==> src/rtl/align_ctrl_pkg.sv <==
// align_ctrl_pkg: shared widths and FSM encoding for the exponent-alignment sequencer
package align_ctrl_pkg;
    localparam int EXP_W = 8;
    localparam int MAN_W = 24;
    localparam int CNT_W = $clog2(MAN_W + 1);
    typedef enum logic [1:0] {IDLE = 2'd0, LOAD = 2'd1, SHIFT = 2'd2, DONE = 2'd3} state_e;
endpackage

==> src/rtl/align_ctrl_if.sv <==
// align_ctrl_if: handshake and strobe bundle between the FP adder control and the aligner
// slave (aligner side): in start, exp_a, exp_b, lsb_a, lsb_b; out load/shift strobes, exp_out, a_smaller, sticky, busy, done
interface align_ctrl_if;
    import align_ctrl_pkg::*;
    logic             start;
    logic [EXP_W-1:0] exp_a;
    logic [EXP_W-1:0] exp_b;
    logic             lsb_a;
    logic             lsb_b;
    logic             ld_mantice_a;
    logic             ld_mantice_b;
    logic             shift_right_a;
    logic             shift_right_b;
    logic [EXP_W-1:0] exp_out;
    logic             a_smaller;
    logic             sticky;
    logic             busy;
    logic             done;
    modport slave (
        input  start, exp_a, exp_b, lsb_a, lsb_b,
        output ld_mantice_a, ld_mantice_b, shift_right_a, shift_right_b, exp_out, a_smaller, sticky, busy, done
    );
    modport master (
        output start, exp_a, exp_b, lsb_a, lsb_b,
        input  ld_mantice_a, ld_mantice_b, shift_right_a, shift_right_b, exp_out, a_smaller, sticky, busy, done
    );
endinterface

==> src/rtl/align_ctrl_shift_counter.sv <==
// align_ctrl_shift_counter: loadable down-counter of remaining shifts
// ports: clk, rst, ld_i (load din_i), dec_i (count down), din_i, zero_next_o (count == 1, last shift)
module align_ctrl_shift_counter
    import align_ctrl_pkg::*;
(
    input  logic             clk,
    input  logic             rst,
    input  logic             ld_i,
    input  logic             dec_i,
    input  logic [CNT_W-1:0] din_i,
    output logic             zero_next_o
);
    logic [CNT_W-1:0] cnt_q, cnt_d;
    always_comb cnt_d = ld_i ? din_i : dec_i ? cnt_q - 1'b1 : cnt_q;
    always_ff @(posedge clk) begin
        if (rst) cnt_q <= '0;
        else     cnt_q <= cnt_d;
    end
    assign zero_next_o = cnt_q == CNT_W'(1);
endmodule

==> src/rtl/align_ctrl.sv <==
// align_ctrl: exponent-alignment sequencer driving the two mantissa shift registers of the FP adder
// ports: clk, rst (sync, active-high), bus (align_ctrl_if.slave: start/exponents/lsbs in, strobes and result out)
module align_ctrl
    import align_ctrl_pkg::*;
(
    input  logic         clk,
    input  logic         rst,
    align_ctrl_if.slave  bus
);
    state_e           state_q, state_d;
    logic [EXP_W-1:0] exp_a_q, exp_a_d, exp_b_q, exp_b_d, exp_out_q, exp_out_d;
    logic             a_smaller_q, a_smaller_d, sticky_q, sticky_d;
    logic             a_lt, zero_next;
    logic [EXP_W:0]   diff;
    logic [CNT_W-1:0] n;
    assign a_lt = exp_a_q < exp_b_q;
    // one extra bit so 255 vs 0 cannot wrap
    assign diff = a_lt ? {1'b0, exp_b_q} - {1'b0, exp_a_q} : {1'b0, exp_a_q} - {1'b0, exp_b_q};
    assign n    = diff >= (EXP_W+1)'(MAN_W) ? CNT_W'(MAN_W) : diff[CNT_W-1:0];
    always_comb begin
        state_d     = state_q;
        exp_a_d     = exp_a_q;
        exp_b_d     = exp_b_q;
        exp_out_d   = exp_out_q;
        a_smaller_d = a_smaller_q;
        sticky_d    = sticky_q;
        case (state_q)
            IDLE: if (bus.start) begin
                exp_a_d = bus.exp_a;
                exp_b_d = bus.exp_b;
                state_d = LOAD;
            end
            LOAD: begin
                exp_out_d   = a_lt ? exp_b_q : exp_a_q;
                a_smaller_d = a_lt;
                sticky_d    = 1'b0;
                state_d     = n != '0 ? SHIFT : DONE;
            end
            SHIFT: begin
                // the lsb presented now is the bit leaving the register on this edge
                sticky_d = sticky_q | (a_smaller_q ? bus.lsb_a : bus.lsb_b);
                state_d  = zero_next ? DONE : SHIFT;
            end
            default: state_d = IDLE;
        endcase
    end
    always_ff @(posedge clk) begin
        if (rst) begin
            state_q     <= IDLE;
            exp_a_q     <= '0;
            exp_b_q     <= '0;
            exp_out_q   <= '0;
            a_smaller_q <= 1'b0;
            sticky_q    <= 1'b0;
        end else begin
            state_q     <= state_d;
            exp_a_q     <= exp_a_d;
            exp_b_q     <= exp_b_d;
            exp_out_q   <= exp_out_d;
            a_smaller_q <= a_smaller_d;
            sticky_q    <= sticky_d;
        end
    end
    align_ctrl_shift_counter u_cnt (
        .clk         (clk),
        .rst         (rst),
        .ld_i        (state_q == LOAD),
        .dec_i       (state_q == SHIFT),
        .din_i       (n),
        .zero_next_o (zero_next)
    );
    assign bus.ld_mantice_a  = state_q == LOAD;
    assign bus.ld_mantice_b  = state_q == LOAD;
    assign bus.shift_right_a = state_q == SHIFT && a_smaller_q;
    assign bus.shift_right_b = state_q == SHIFT && !a_smaller_q;
    assign bus.exp_out       = exp_out_q;
    assign bus.a_smaller     = a_smaller_q;
    assign bus.sticky        = sticky_q;
    assign bus.busy          = state_q != IDLE;
    assign bus.done          = state_q == DONE;
endmodule

==> src/flat_wrapper.sv <==
// flat-port wrapper written by rule: the top's interface ports become plain ports
module align_ctrl_flat import align_ctrl_pkg::*;
  (clk, rst, bus_start, bus_exp_a, bus_exp_b, bus_lsb_a, bus_lsb_b, bus_ld_mantice_a, bus_ld_mantice_b, bus_shift_right_a, bus_shift_right_b, bus_exp_out, bus_a_smaller, bus_sticky, bus_busy, bus_done);
  align_ctrl_if bus_i ();
  input  logic clk;
  input  logic rst;
  input wire logic [$bits(bus_i.start)-1:0] bus_start;
  input wire logic [$bits(bus_i.exp_a)-1:0] bus_exp_a;
  input wire logic [$bits(bus_i.exp_b)-1:0] bus_exp_b;
  input wire logic [$bits(bus_i.lsb_a)-1:0] bus_lsb_a;
  input wire logic [$bits(bus_i.lsb_b)-1:0] bus_lsb_b;
  output wire logic [$bits(bus_i.ld_mantice_a)-1:0] bus_ld_mantice_a;
  output wire logic [$bits(bus_i.ld_mantice_b)-1:0] bus_ld_mantice_b;
  output wire logic [$bits(bus_i.shift_right_a)-1:0] bus_shift_right_a;
  output wire logic [$bits(bus_i.shift_right_b)-1:0] bus_shift_right_b;
  output wire logic [$bits(bus_i.exp_out)-1:0] bus_exp_out;
  output wire logic [$bits(bus_i.a_smaller)-1:0] bus_a_smaller;
  output wire logic [$bits(bus_i.sticky)-1:0] bus_sticky;
  output wire logic [$bits(bus_i.busy)-1:0] bus_busy;
  output wire logic [$bits(bus_i.done)-1:0] bus_done;
  assign bus_i.start = bus_start;
  assign bus_i.exp_a = bus_exp_a;
  assign bus_i.exp_b = bus_exp_b;
  assign bus_i.lsb_a = bus_lsb_a;
  assign bus_i.lsb_b = bus_lsb_b;
  assign bus_ld_mantice_a = bus_i.ld_mantice_a;
  assign bus_ld_mantice_b = bus_i.ld_mantice_b;
  assign bus_shift_right_a = bus_i.shift_right_a;
  assign bus_shift_right_b = bus_i.shift_right_b;
  assign bus_exp_out = bus_i.exp_out;
  assign bus_a_smaller = bus_i.a_smaller;
  assign bus_sticky = bus_i.sticky;
  assign bus_busy = bus_i.busy;
  assign bus_done = bus_i.done;
  align_ctrl u_core (.clk(clk), .rst(rst), .bus(bus_i));
endmodule
==> config.mk <==
export PLATFORM = ihp-sg13g2
export DESIGN_NAME = align_ctrl_flat
export DESIGN_NICKNAME = d
export VERILOG_FILES = /design/src/rtl/align_ctrl_pkg.sv /design/src/rtl/align_ctrl_if.sv /design/src/rtl/align_ctrl_shift_counter.sv /design/src/rtl/align_ctrl.sv /design/src/flat_wrapper.sv
export SDC_FILE = /design/constraint.sdc
export NUM_CORES = 1
export LEC_CHECK = 0
export BUFFER_PORTS_ARGS = -buffer_cell sg13g2_buf_2
export CAP_MARGIN = 20
export CORE_ASPECT_RATIO = 2
export CORE_MARGIN = 20
export CORE_UTILIZATION = 25
export DETAILED_ROUTE_END_ITERATION = 10
export PLACE_DENSITY = 0.44
export SETUP_SLACK_MARGIN = 0.3
export SKIP_LAST_GASP = 1
export SYNTH_ARGS = -nofsm -noshare
export SYNTH_HDL_FRONTEND = slang
export SYNTH_SLANG_ARGS = --single-unit
==> constraint.sdc <==
create_clock -name clk -period 2.3 [get_ports clk]
set_input_delay 0.115 -clock clk [delete_from_list [all_inputs] [get_ports clk]]
set_output_delay 0.115 -clock clk [all_outputs]
set_load 0.02 [all_outputs]
Word level (Yosys, flattened, before mapping)
Index checks and enable logic that the tools add are counted.
Widths: inputs -> output; s select.
{"block": "totals", "ff_bits": 33, "in_bits": 21, "out_inout_bits": 16}
{"block": "op_classes", "n_addsub": 3, "magnitude_cmp": 2, "eq_ne": 5, "n_mux": 11, "bitwise": 1, "n_reduce_logical": 8}
{"operator": "$sub 8x8->9", "n": 2}
{"operator": "$mux 5", "n": 3}
{"operator": "$ge 9x5->1 const B", "n": 1}
{"operator": "$mux 9", "n": 1}
{"operator": "$lt 8x8->1", "n": 1}
{"operator": "$mux 8", "n": 1}
{"operator": "$pmux 2 s3", "n": 1}
{"operator": "$eq 5x1->1 const B", "n": 1}
{"operator": "$reduce_bool 5->1", "n": 1}
{"operator": "$sub 5x1->5 const B", "n": 1}
{"operator": "$eq 2x2->1 const B", "n": 2}
{"operator": "$reduce_bool 2->1", "n": 2}
{"operator": "$mux 1", "n": 3}
{"operator": "$eq 2x1->1 const B", "n": 1}
{"operator": "$logic_and 1x1->1", "n": 2}
{"operator": "$logic_not 2->1", "n": 1}
{"operator": "$mux 2", "n": 1}
{"operator": "$ne 2x2->1 const B", "n": 1}
{"operator": "$pmux 1 s2", "n": 1}
{"operator": "$reduce_and 2->1", "n": 1}
{"operator": "$logic_not 1->1", "n": 1}
{"operator": "$or 1x1->1", "n": 1}

Logic depth before layout (Yosys ltp)
Gate-level depths: netlist of run 1.
{"block": "depth", "depth_word": 7, "depth_mapped": 11}

Cells and area by module
From an unflattened synthesis of run 1, not the netlist that was laid out.
{"block": "hier_totals", "cells_unflattened": 289, "area_unflattened_um2": 4046.1}
{"module": "align_ctrl", "instances": 1, "cells_per_inst": 258, "area_per_inst_um2": 3543.5, "seq_area_each_um2": 1371.7}
{"module": "align_ctrl_shift_counter", "instances": 1, "cells_per_inst": 31, "area_per_inst_um2": 502.6, "seq_area_each_um2": 244.9}

Least setup slack after synthesis of run 1
Ideal clock, no wire load.
{"block": "synth_timing", "path_kind": "register -> register", "start": "reg u_core.exp_a_q[5]", "end": "reg u_core.u_cnt.cnt_q[0]", "setup_ns": 0.130, "t_arrival_ns": 1.686, "path_slack_ns": 0.484, "path_stages_with_launch": 11, "cell_sequence": "dfrbpq_1 xnor2_1 nand4_1 nor3_1 o21ai_1 a21oi_2 mux2_1 a221oi_1 xor2_1 nand4_1 o21ai_1"}
{"block": "synth_via", "elab_chain_cells": 5, "elab_cells_between_ends": 7, "cone_classes": "add/sub: 2; order compare: 2; mux: 3"}
{"element": "start: declaration", "line_no": "align_ctrl.sv:11", "rtl": "logic [EXP_W-1:0] exp_a_q, exp_a_d, exp_b_q, exp_b_d, exp_out_q, exp_out_d;"}
{"element": "start signal: assignment", "line_no": "align_ctrl.sv:57", "rtl": "exp_a_q <= exp_a_d;"}
{"element": "$sub 8x8->9 or $lt 8x8->1 (tied branches)", "line_no": "align_ctrl.sv:18, align_ctrl.sv:16"}
{"element": "$mux 9 (*)", "line_no": "align_ctrl.sv:18", "rtl": "assign diff = a_lt ? {1'b0, exp_b_q} - {1'b0, exp_a_q} : {1'b0, exp_a_q} - {1'b0, exp_b_q};"}
{"element": "$ge 9x5->1", "line_no": "align_ctrl.sv:19", "rtl": "assign n = diff >= (EXP_W+1)'(MAN_W) ? CNT_W'(MAN_W) : diff[CNT_W-1:0];"}
{"element": "$mux 5 (*)", "line_no": "align_ctrl.sv:19"}
{"element": "$mux 5 (*)", "line_no": "align_ctrl_shift_counter.sv:14", "rtl": "always_comb cnt_d = ld_i ? din_i : dec_i ? cnt_q - 1'b1 : cnt_q;"}
{"element": "end signal: assignment", "line_no": "align_ctrl_shift_counter.sv:17", "rtl": "else cnt_q <= cnt_d;"}
{"element": "end: declaration", "line_no": "align_ctrl_shift_counter.sv:13", "rtl": "logic [CNT_W-1:0] cnt_q, cnt_d;"}
Mark *: on every way between the ends. The rest lies on a longest branch, timed or not.
A chain may end at the register's enable or synchronous reset.

Worst setup path after layout of run 1
{"block": "layout_timing", "start": "reg u_core.exp_a_q[6]", "end": "reg u_core.u_cnt.cnt_q[0]"}
The elaborated chain is that of the path after synthesis.

==> results.toml, run 1 <==
[run_status]
status = "finished clean"

[sta]
relSlewSlack_pct = 90.1
rsz0062_at_grt = "yes"
finalCritPeriodShare_pct = 85.7
drv_fanout = 0
fmax_mhz = 507
fin_worst_skew_ps = 3.64
setup_viol = 0
finalHoldViolCount = 0
fin_crit_ps = 1970
finalMaxSlewViolations = 0
max_slew.worst_pin.slew_ps = 249
fin_setup_tns_ps = 0
fin_hold_ws_ps = 108

[synth]
syn_area_um2 = 3890
ys_ff_latch = 33
synth.distinct_cells = 28
syn_avg_cell_area_um2 = 14.1
syn-instance-count = 275
synth_ff_type = "dfrbpq_1"
yosys_warnings = 1
ys_seq_area_share_pct = 41.6

[setup_path]
path_class = "reg -> reg"
slowest_delay_ps = 230
worstSetupStartpoint = "u_core.exp_a_q[6]"
worstPathArrival_ps = 2010
reg2reg_to = "u_core.u_cnt.cnt_q[0]"
path_max_fanout = 6
r2r-start = "u_core.exp_a_q[6]"
r2r_cells = 12
crit_required_ps = 2340
start_kind = "register"
cp_cell_sequence = "xnor2_1, buf_2, and2_1, a21o_1, o21ai_1, a21oi_2, mux2_1, a221oi_1, xor2_1, nand4_1, buf_2, o21ai_1"
cp_top_family = "compound AO/OA/AOI/OAI gates"
crit_buf_inv = 2
cp_slowest_cell = "mux2_1"
rrSetupSlack_ps = 330
endpoint_kind = "register"

[routing]
postRouteWirelength_um = 9270
dr_total_vias = 2113
dr.pass1.iters = 4
drtIter0Drc = 112
drc = 0
routed_via_density = 5.40
drtAntennaViolNets = 0
wire_per_inst_um = 23.7

[clocking]
cts.path.max_buffers = 2
clock_latency_ps = 180
root_buffer = "buf_8"
cts_tree = "done"
cts_buffers = 9
ctsHoldBuffers = 0
cts.sinks = 33
htree_levels = 3
clkTransAtPathRegs_ps = 30

[power]
leakage_nw = 630
vdd_drop_max_v = 0.00369
powerDensity_nw_per_um2 = 372

[grt]
grt-ovfl-total = 0
grt_pass1_wl_um = 14100
grt_pass1_vias = 2138
gr-usage-all-layers_pct = 4.80
antenna_found_initial = 0
grt_max_degree = 9

[final_layout]
n_antenna_cell = 0
drive_gt1_share_pct = 15.6
syn2layout_area_growth_pct = 27.7
layout.nets = 407

[place]
dp_hpwl_um = 7450
place_congestion = 0.478
portBuffers = 36

[min_path]
hp-start = "bus_exp_b[0]"
hold_end = "u_core.exp_b_q[0]"
holdPathStages = 3
hold_class = "in -> reg"

[job]
maxCapViolations = 0

[floorplan]
core-area_um2 = 14900
die_h_um = 216
rows = 45
dieArea_um2 = 27700
tap_cells = 0
fp.dieW_um = 128
io_pins = 37
start_util_pct = 26.0
-- through the flow --
stage	total power, mW	setup slack [ps]	area [um2]	util [%]	cells
4_1_cts	1.82	310	4790	32.0	370
3_5_place_dp	1.32	103	4470	29.9	346
6_report	1.85	328	4960	33.2	391
3_3_place_gp	1.32	133	4470	29.9	346
2_1_floorplan	1.20	484	4120	-	307
5_1_grt	1.95	148	4960	33.2	391
-- final cells by class --
type | instances | area (um2)
Sequential cell | 33 | 1630
Timing Repair Buffer | 81 | 659
Clock inverter | 7 | 38.1
Inverter | 6 | 32.7
Clock buffer | 9 | 212
Tie cell | 33 | 240
Fill cell | 1071 | 9980
Multi-Input combinational cell | 222 | 2150
-- worst max-delay path by stage --
stage	end	slack, ps	depth (start not counted)
floorplan	u_core.u_cnt.cnt_q[0]	480	10
global placement	u_core.u_cnt.cnt_q[0]	130	11
detailed placement	u_core.u_cnt.cnt_q[0]	100	11
CTS	u_core.state_q[0]	310	11
global route	u_core.u_cnt.cnt_q[0]	150	12
finish	u_core.u_cnt.cnt_q[0]	330	12
-- layer usage --
layer   GRT usage, %  routed length [um]  up-vias  share of wire (%)
Metal5             0                   0        -                  0
Metal4             0                 245        0                2.6
Metal3          5.55                2940       28                 32
Metal2          14.5                6080      925                 66
Metal1             -                   -     1160                  -
-- cell usage in the layout (no fill, tap or decap), types with 8 or more instances in the layout --
cell type | netlist | routed
buf_8 | 0 | 9
mux2_1 | 13 | 13
nor2_1 | 30 | 30
buf_2 | 1 | 39
dfrbpq_1 | 33 | 25
nand2b_1 | 14 | 14
nand2_1 | 43 | 43
inv_1 | 6 | 13
dfrbpq_2 | 0 | 8
nor3_1 | 18 | 17
tiehi | 1 | 33
buf_1 | 12 | 42
a21oi_1 | 28 | 28
o21ai_1 | 20 | 20
nor2b_1 | 10 | 8
-- cell usage after synthesis (2+ instances only) --
cell       n  share of area [%]
a22oi_1    2               0.56
or2_1      4               0.93
and4_1     2               0.75
nand4_1    2               0.56
xnor2_1    7                2.6
a221oi_1   4                1.5
dfrbpq_1  33                 42
nand3_1    3               0.70
xor2_1     3                1.1
buf_1     12                2.2
mux2_1    13                6.1
o21ai_1   20                4.7
and3_1     3               0.98
nor2_1    30                5.6
a21o_1     3               0.98
inv_1      6               0.84
and2_1     7                1.6
nand2_1   43                8.0
nor4_1     3               0.84
nand2b_1  14                3.3
nor2b_1   10                2.3
nor3_1    18                4.2
a21oi_1   28                6.5
-- flip-flops by register name, indices dropped and copies added (netlist names) --
signal,count
u_core.u_cnt.cnt_q,5
u_core.exp_b_q,8
u_core.state_q,2
u_core.bus.exp_out,8
u_core.bus.a_smaller,1
u_core.exp_a_q,8
u_core.bus.sticky,1
-- tightest hold or removal path: stages --
cell and delay, ps:
buf_2 60, nand2_1 30, a21oi_1 50
-- cells by family after synthesis --
family / count (synthesis) / synth area share [%]
flops: 33 / 41.6
buf+inv: 19 / 3.31
xor+xnor: 10 / 3.73
mux: 13 / 6.07
compound gates: 58 / 14.6
simple gates: 141 / 30.5
other cells: 1 / 0.187
-- power by group --
group	switching [mW]	internal (mW)
clock network	0.178	0.296
registers	0.0365	0.853
logic	0.259	0.223
-- what timing repair did --
| item | CTS | global route |
|---|---|---|
| setup buffers | 8 | 21 |
| pin swaps | 5 | 9 |
| resized for setup | 2 | 11 |
| endpoints found under the setup margin | 6 | 6 |
(Power assumes the default switching activity.)
==> inputs of run 2 (changes only) <==
Settings changed: CORE_MARGIN 20 to unset.
==> results.toml, run 2 (synthesis results as in run 1) <==
[routing]
routed_via_density = 5.68
wire_per_inst_um = 24.5
drtAntennaViolNets = 0
postRouteWirelength_um = 9070
drc = 0
dr_total_vias = 2103
drtIter0Drc = 92
dr.pass1.iters = 4

[setup_path]
start_kind = "register"
path_class = "reg -> reg"
crit_required_ps = 2320
worstPathArrival_ps = 1980
endpoint_kind = "register"
path_max_fanout = 5

[grt]
antenna_found_initial = 0
grt_pass1_vias = 2101
grt-ovfl-total = 0
grt_max_degree = 9
gr-usage-all-layers_pct = 5.06
grt_pass1_wl_um = 14100

[floorplan]
die_h_um = 211
rows = 46
tap_cells = 0
fp.dieW_um = 123
start_util_pct = 25.4
dieArea_um2 = 26000
core-area_um2 = 15300
io_pins = 37

[sta]
setup_viol = 0
fmax_mhz = 509
finalCritPeriodShare_pct = 85.4
relSlewSlack_pct = 91.2
rsz0062_at_grt = "yes"
setup_ws_ps = 337
fin_setup_tns_ps = 0
finalMaxSlewViolations = 0
max_slew.worst_pin.slew_ps = 221
finalHoldViolCount = 0
fin_crit_ps = 1960
drv_fanout = 0
fin_hold_ws_ps = 109
fin_worst_skew_ps = 4.48

[clocking]
cts_buffers = 9
cts.path.max_buffers = 2
cts.sinks = 33
cts_tree = "done"
htree_levels = 3
clkTransAtPathRegs_ps = 30
root_buffer = "buf_8"
ctsHoldBuffers = 0
clock_latency_ps = 180

[final_layout]
layout.nets = 386
final_cell_mix = "nand2_1 (43), buf_2 (38), tiehi (33), nor2_1 (30), dfrbpq_1 (29)"
syn2layout_area_growth_pct = 23.4
n_antenna_cell = 0
layout_commonest_cell = "nand2_1"
stdcell_count = 370
drive_gt1_share_pct = 14.9

[job]
maxCapViolations = 0

[place]
dp_hpwl_um = 7450
place_congestion = 0.488
portBuffers = 36
dp_cells = 345
pre_cts_ws_ps = 129

[power]
vdd_drop_max_v = 0.00246
leakage_nw = 656
powerDensity_nw_per_um2 = 376

[run_status]
status = "finished clean"

[min_path]
hold_class = "in -> reg"
run 2: changes by cell type in the layout (fill, tap and decap cells not counted), sizes merged:
| cell | before | now |
|---|---|---|
| buf | 90 | 69 |
run 2: what timing repair did:
| item | CTS | global route |
|---|---|---|
| setup endpoints to repair | 6 | 6 |
| pin swaps | 6 | 17 |
| setup buffers | 4 | 5 |
| gates resized for setup | 4 | 4 |
run 2: final cells by class:
type | count | area [um2]
fillers | 1118 | 10500
clock inverters | 7 | 38.1
multi-input cells | 222 | 2150
inverters | 6 | 32.7
clock buffers | 9 | 212
flip-flops and latches | 33 | 1620
repair buffers | 60 | 504
tie cells | 33 | 240
run 2: per-stage QoR:
stage	power [mW]	area [um2]	utilization (%)
after global routing	1.90	4800	31.4
after global placement	1.32	4460	29.2
after floorplan	1.20	4120	-
after detailed placement	1.32	4460	29.2
after CTS	1.82	4750	31.1
final	1.80	4800	31.4
run 2: worst paths after layout:
path,to,slack (ps),depth (start not counted),startpoint
max,u_core.u_cnt.cnt_q[3],340,11,u_core.exp_a_q[6]
min,u_core.exp_b_q[5],110,3,bus_exp_b[5]
max reg2reg,u_core.u_cnt.cnt_q[3],340,11,u_core.exp_a_q[6]
min reg2reg,u_core.bus.sticky,320,2,u_core.bus.sticky
run 2: power breakdown:
group          switching, mW  total (mW)  internal (mW)
combinational          0.242       0.439          0.197
sequential            0.0375       0.889          0.852
clock                  0.179       0.476          0.296
total                  0.459        1.80           1.34
run 2: critical path: stages, from the launching register on:
cell	delay, ps
dfrbpq_2	200
xnor2_1	170
nand4_1	170
nor3_2	130
o21ai_1	110
a21oi_2	150
mux2_1	210
o21ai_1	100
buf_2	110
mux2_1	170
and4_2	120
a221oi_1	160
run 2: routing by layer:
metal / global-route usage (%) / vias to the layer above / wire length (um) / share of wire, %
Metal1: - / 1123 / - / -
Metal2: 16.1 / 930 / 6000 / 66
Metal3: 5.58 / 50 / 2730 / 30
Metal4: 0 / 0 / 342 / 3.8
Metal5: 0 / - / 0 / 0
==> inputs of run 3 (changes only) <==
Settings changed: CELL_PAD_IN_SITES_DETAIL_PLACEMENT set to 0, CELL_PAD_IN_SITES_GLOBAL_PLACEMENT set to 1, PLACE_DENSITY 0.44 to 0.53.
==> results.toml, run 3 (synthesis results as in run 1) <==
[job]
maxCapViolations = 0

[final_layout]
layout_commonest_cell = "nand2_1"
num-fill-cells = 1125
n_antenna_cell = 0
final_cell_mix = "nand2_1 (43), buf_2 (40), buf_1 (33), tiehi (33), nor2_1 (30)"
layout.nets = 400
post-route-util_pct = 32.3
syn2layout_area_growth_pct = 26.8
drive_gt1_share_pct = 16.1

[min_path]
hp-start = "rst"
hold_class = "in -> reg"

[grt]
antenna_found_initial = 0
gr-usage-all-layers_pct = 5.19
grt_pass1_wl_um = 14500
grt-ovfl-total = 0
grt_max_degree = 9
grt_pass1_vias = 2155

[routing]
postRouteWirelength_um = 9390
dr.pass1.iters = 4
routed_via_density = 5.55
drtIter0Drc = 114
drc = 0
drtAntennaViolNets = 0
wire_per_inst_um = 24.4
dr_total_vias = 2130

[floorplan]
rows = 46
dieArea_um2 = 26000
io_pins = 37
tap_cells = 0
die_h_um = 211
fp.dieW_um = 123
start_util_pct = 25.4
core-area_um2 = 15300

[place]
dp_hpwl_um = 7550
place_congestion = 0.507
portBuffers = 36
pre_cts_ws_ps = 46.1

[power]
power.total_mw = 1.84
switchingPower_uw = 470
power_frac_seq_pct = 48.4
leakage_nw = 646
netSwitchingFraction_pct = 25.5
powerDensity_nw_per_um2 = 374
p_clk_share_pct = 25.5
power.internal_mw = 1.37
vdd_drop_max_v = 0.00391
p_comb_share_pct = 26.0

[setup_path]
path_class = "reg -> reg"
start_kind = "register"
worstSetupStartpoint = "u_core.exp_a_q[5]"
endpoint_kind = "register"
path_max_fanout = 5
r2r-start = "u_core.exp_a_q[5]"
crit_required_ps = 2340
worstPathArrival_ps = 2040

[sta]
finalCritPeriodShare_pct = 86.6
rsz0062_at_grt = "yes"
setup_ws_ps = 308
fin_setup_tns_ps = 0
finalMaxSlewViolations = 0
fin_hold_ws_ps = 100
relSlewSlack_pct = 89.9
drv_fanout = 0
fmax_mhz = 502
finalHoldViolCount = 0
fin_worst_skew_ps = 2.88
setup_viol = 0
fin_crit_ps = 1990
max_slew.worst_pin.slew_ps = 254

[clocking]
cts_tree = "done"
cts.sinks = 33
cts_buffers = 9
clock_latency_ps = 170
clkTransAtPathRegs_ps = 30
ctsHoldBuffers = 0
root_buffer = "buf_8"
htree_levels = 3
cts.path.max_buffers = 2

[run_status]
status = "finished clean"
[run 3: cell type report]
| type | instances | area [um2] | area share (%) |
|---|---|---|---|
| repair buffers | 74 | 626 | 12.7 |
| inverters | 6 | 32.7 | 0.663 |
| tie cells | 33 | 240 | 4.86 |
| clock inverters | 7 | 38.1 | 0.773 |
| clock buffers | 9 | 212 | 4.31 |
| multi-input cells | 222 | 2150 | 43.6 |
| flip-flops and latches | 33 | 1630 | 33.1 |
[run 3: timing repair]
item,4_1_cts,5_1_grt
endpoints found under the setup margin,6,6
setup buffers,7,15
pin swaps,8,16
gates resized for setup,8,6
[run 3: power groups by stage]
stage,Sequential (mW),Clock [mW],Combinational (mW)
global placement,0.896,0,0.432
detailed placement,0.896,0,0.432
floorplan,0.892,0,0.307
global route,0.898,0.510,0.531
finish,0.892,0.470,0.479
CTS,0.891,0.485,0.465
[run 3: worst max-delay path: stages, from the launching register on]
cell,delay (ps)
dfrbpq_2,200
xnor2_1,140
buf_2,140
and2_1,90
a21o_1,130
o21ai_1,120
a21oi_2,150
mux2_1,210
a221oi_1,170
xor2_1,160
and4_2,210
a21o_1,140
[run 3: layer usage]
layer   wire length (um)  GRT usage [%]
Metal2              6230           16.0
Metal3              3050           6.11
Metal4               106              0
Metal5                 0              0
[run 3: per-stage QoR]
step / cell area, um2 / instances
2_1_floorplan: 4120 / 307
3_3_place_gp: 4470 / 346
3_5_place_dp: 4470 / 346
4_1_cts: 4800 / 369
5_1_grt: 4930 / 384
6_report: 4930 / 384
[run 3: worst paths after layout]
path                           endpoint  slack, ps  depth (start not counted)
setup / recovery      u_core.state_q[0]        310                         11
setup reg to reg      u_core.state_q[0]        310                         11
hold reg to reg   u_core.bus.exp_out[7]        310                          2
hold / removal    u_core.bus.exp_out[2]        100                          2
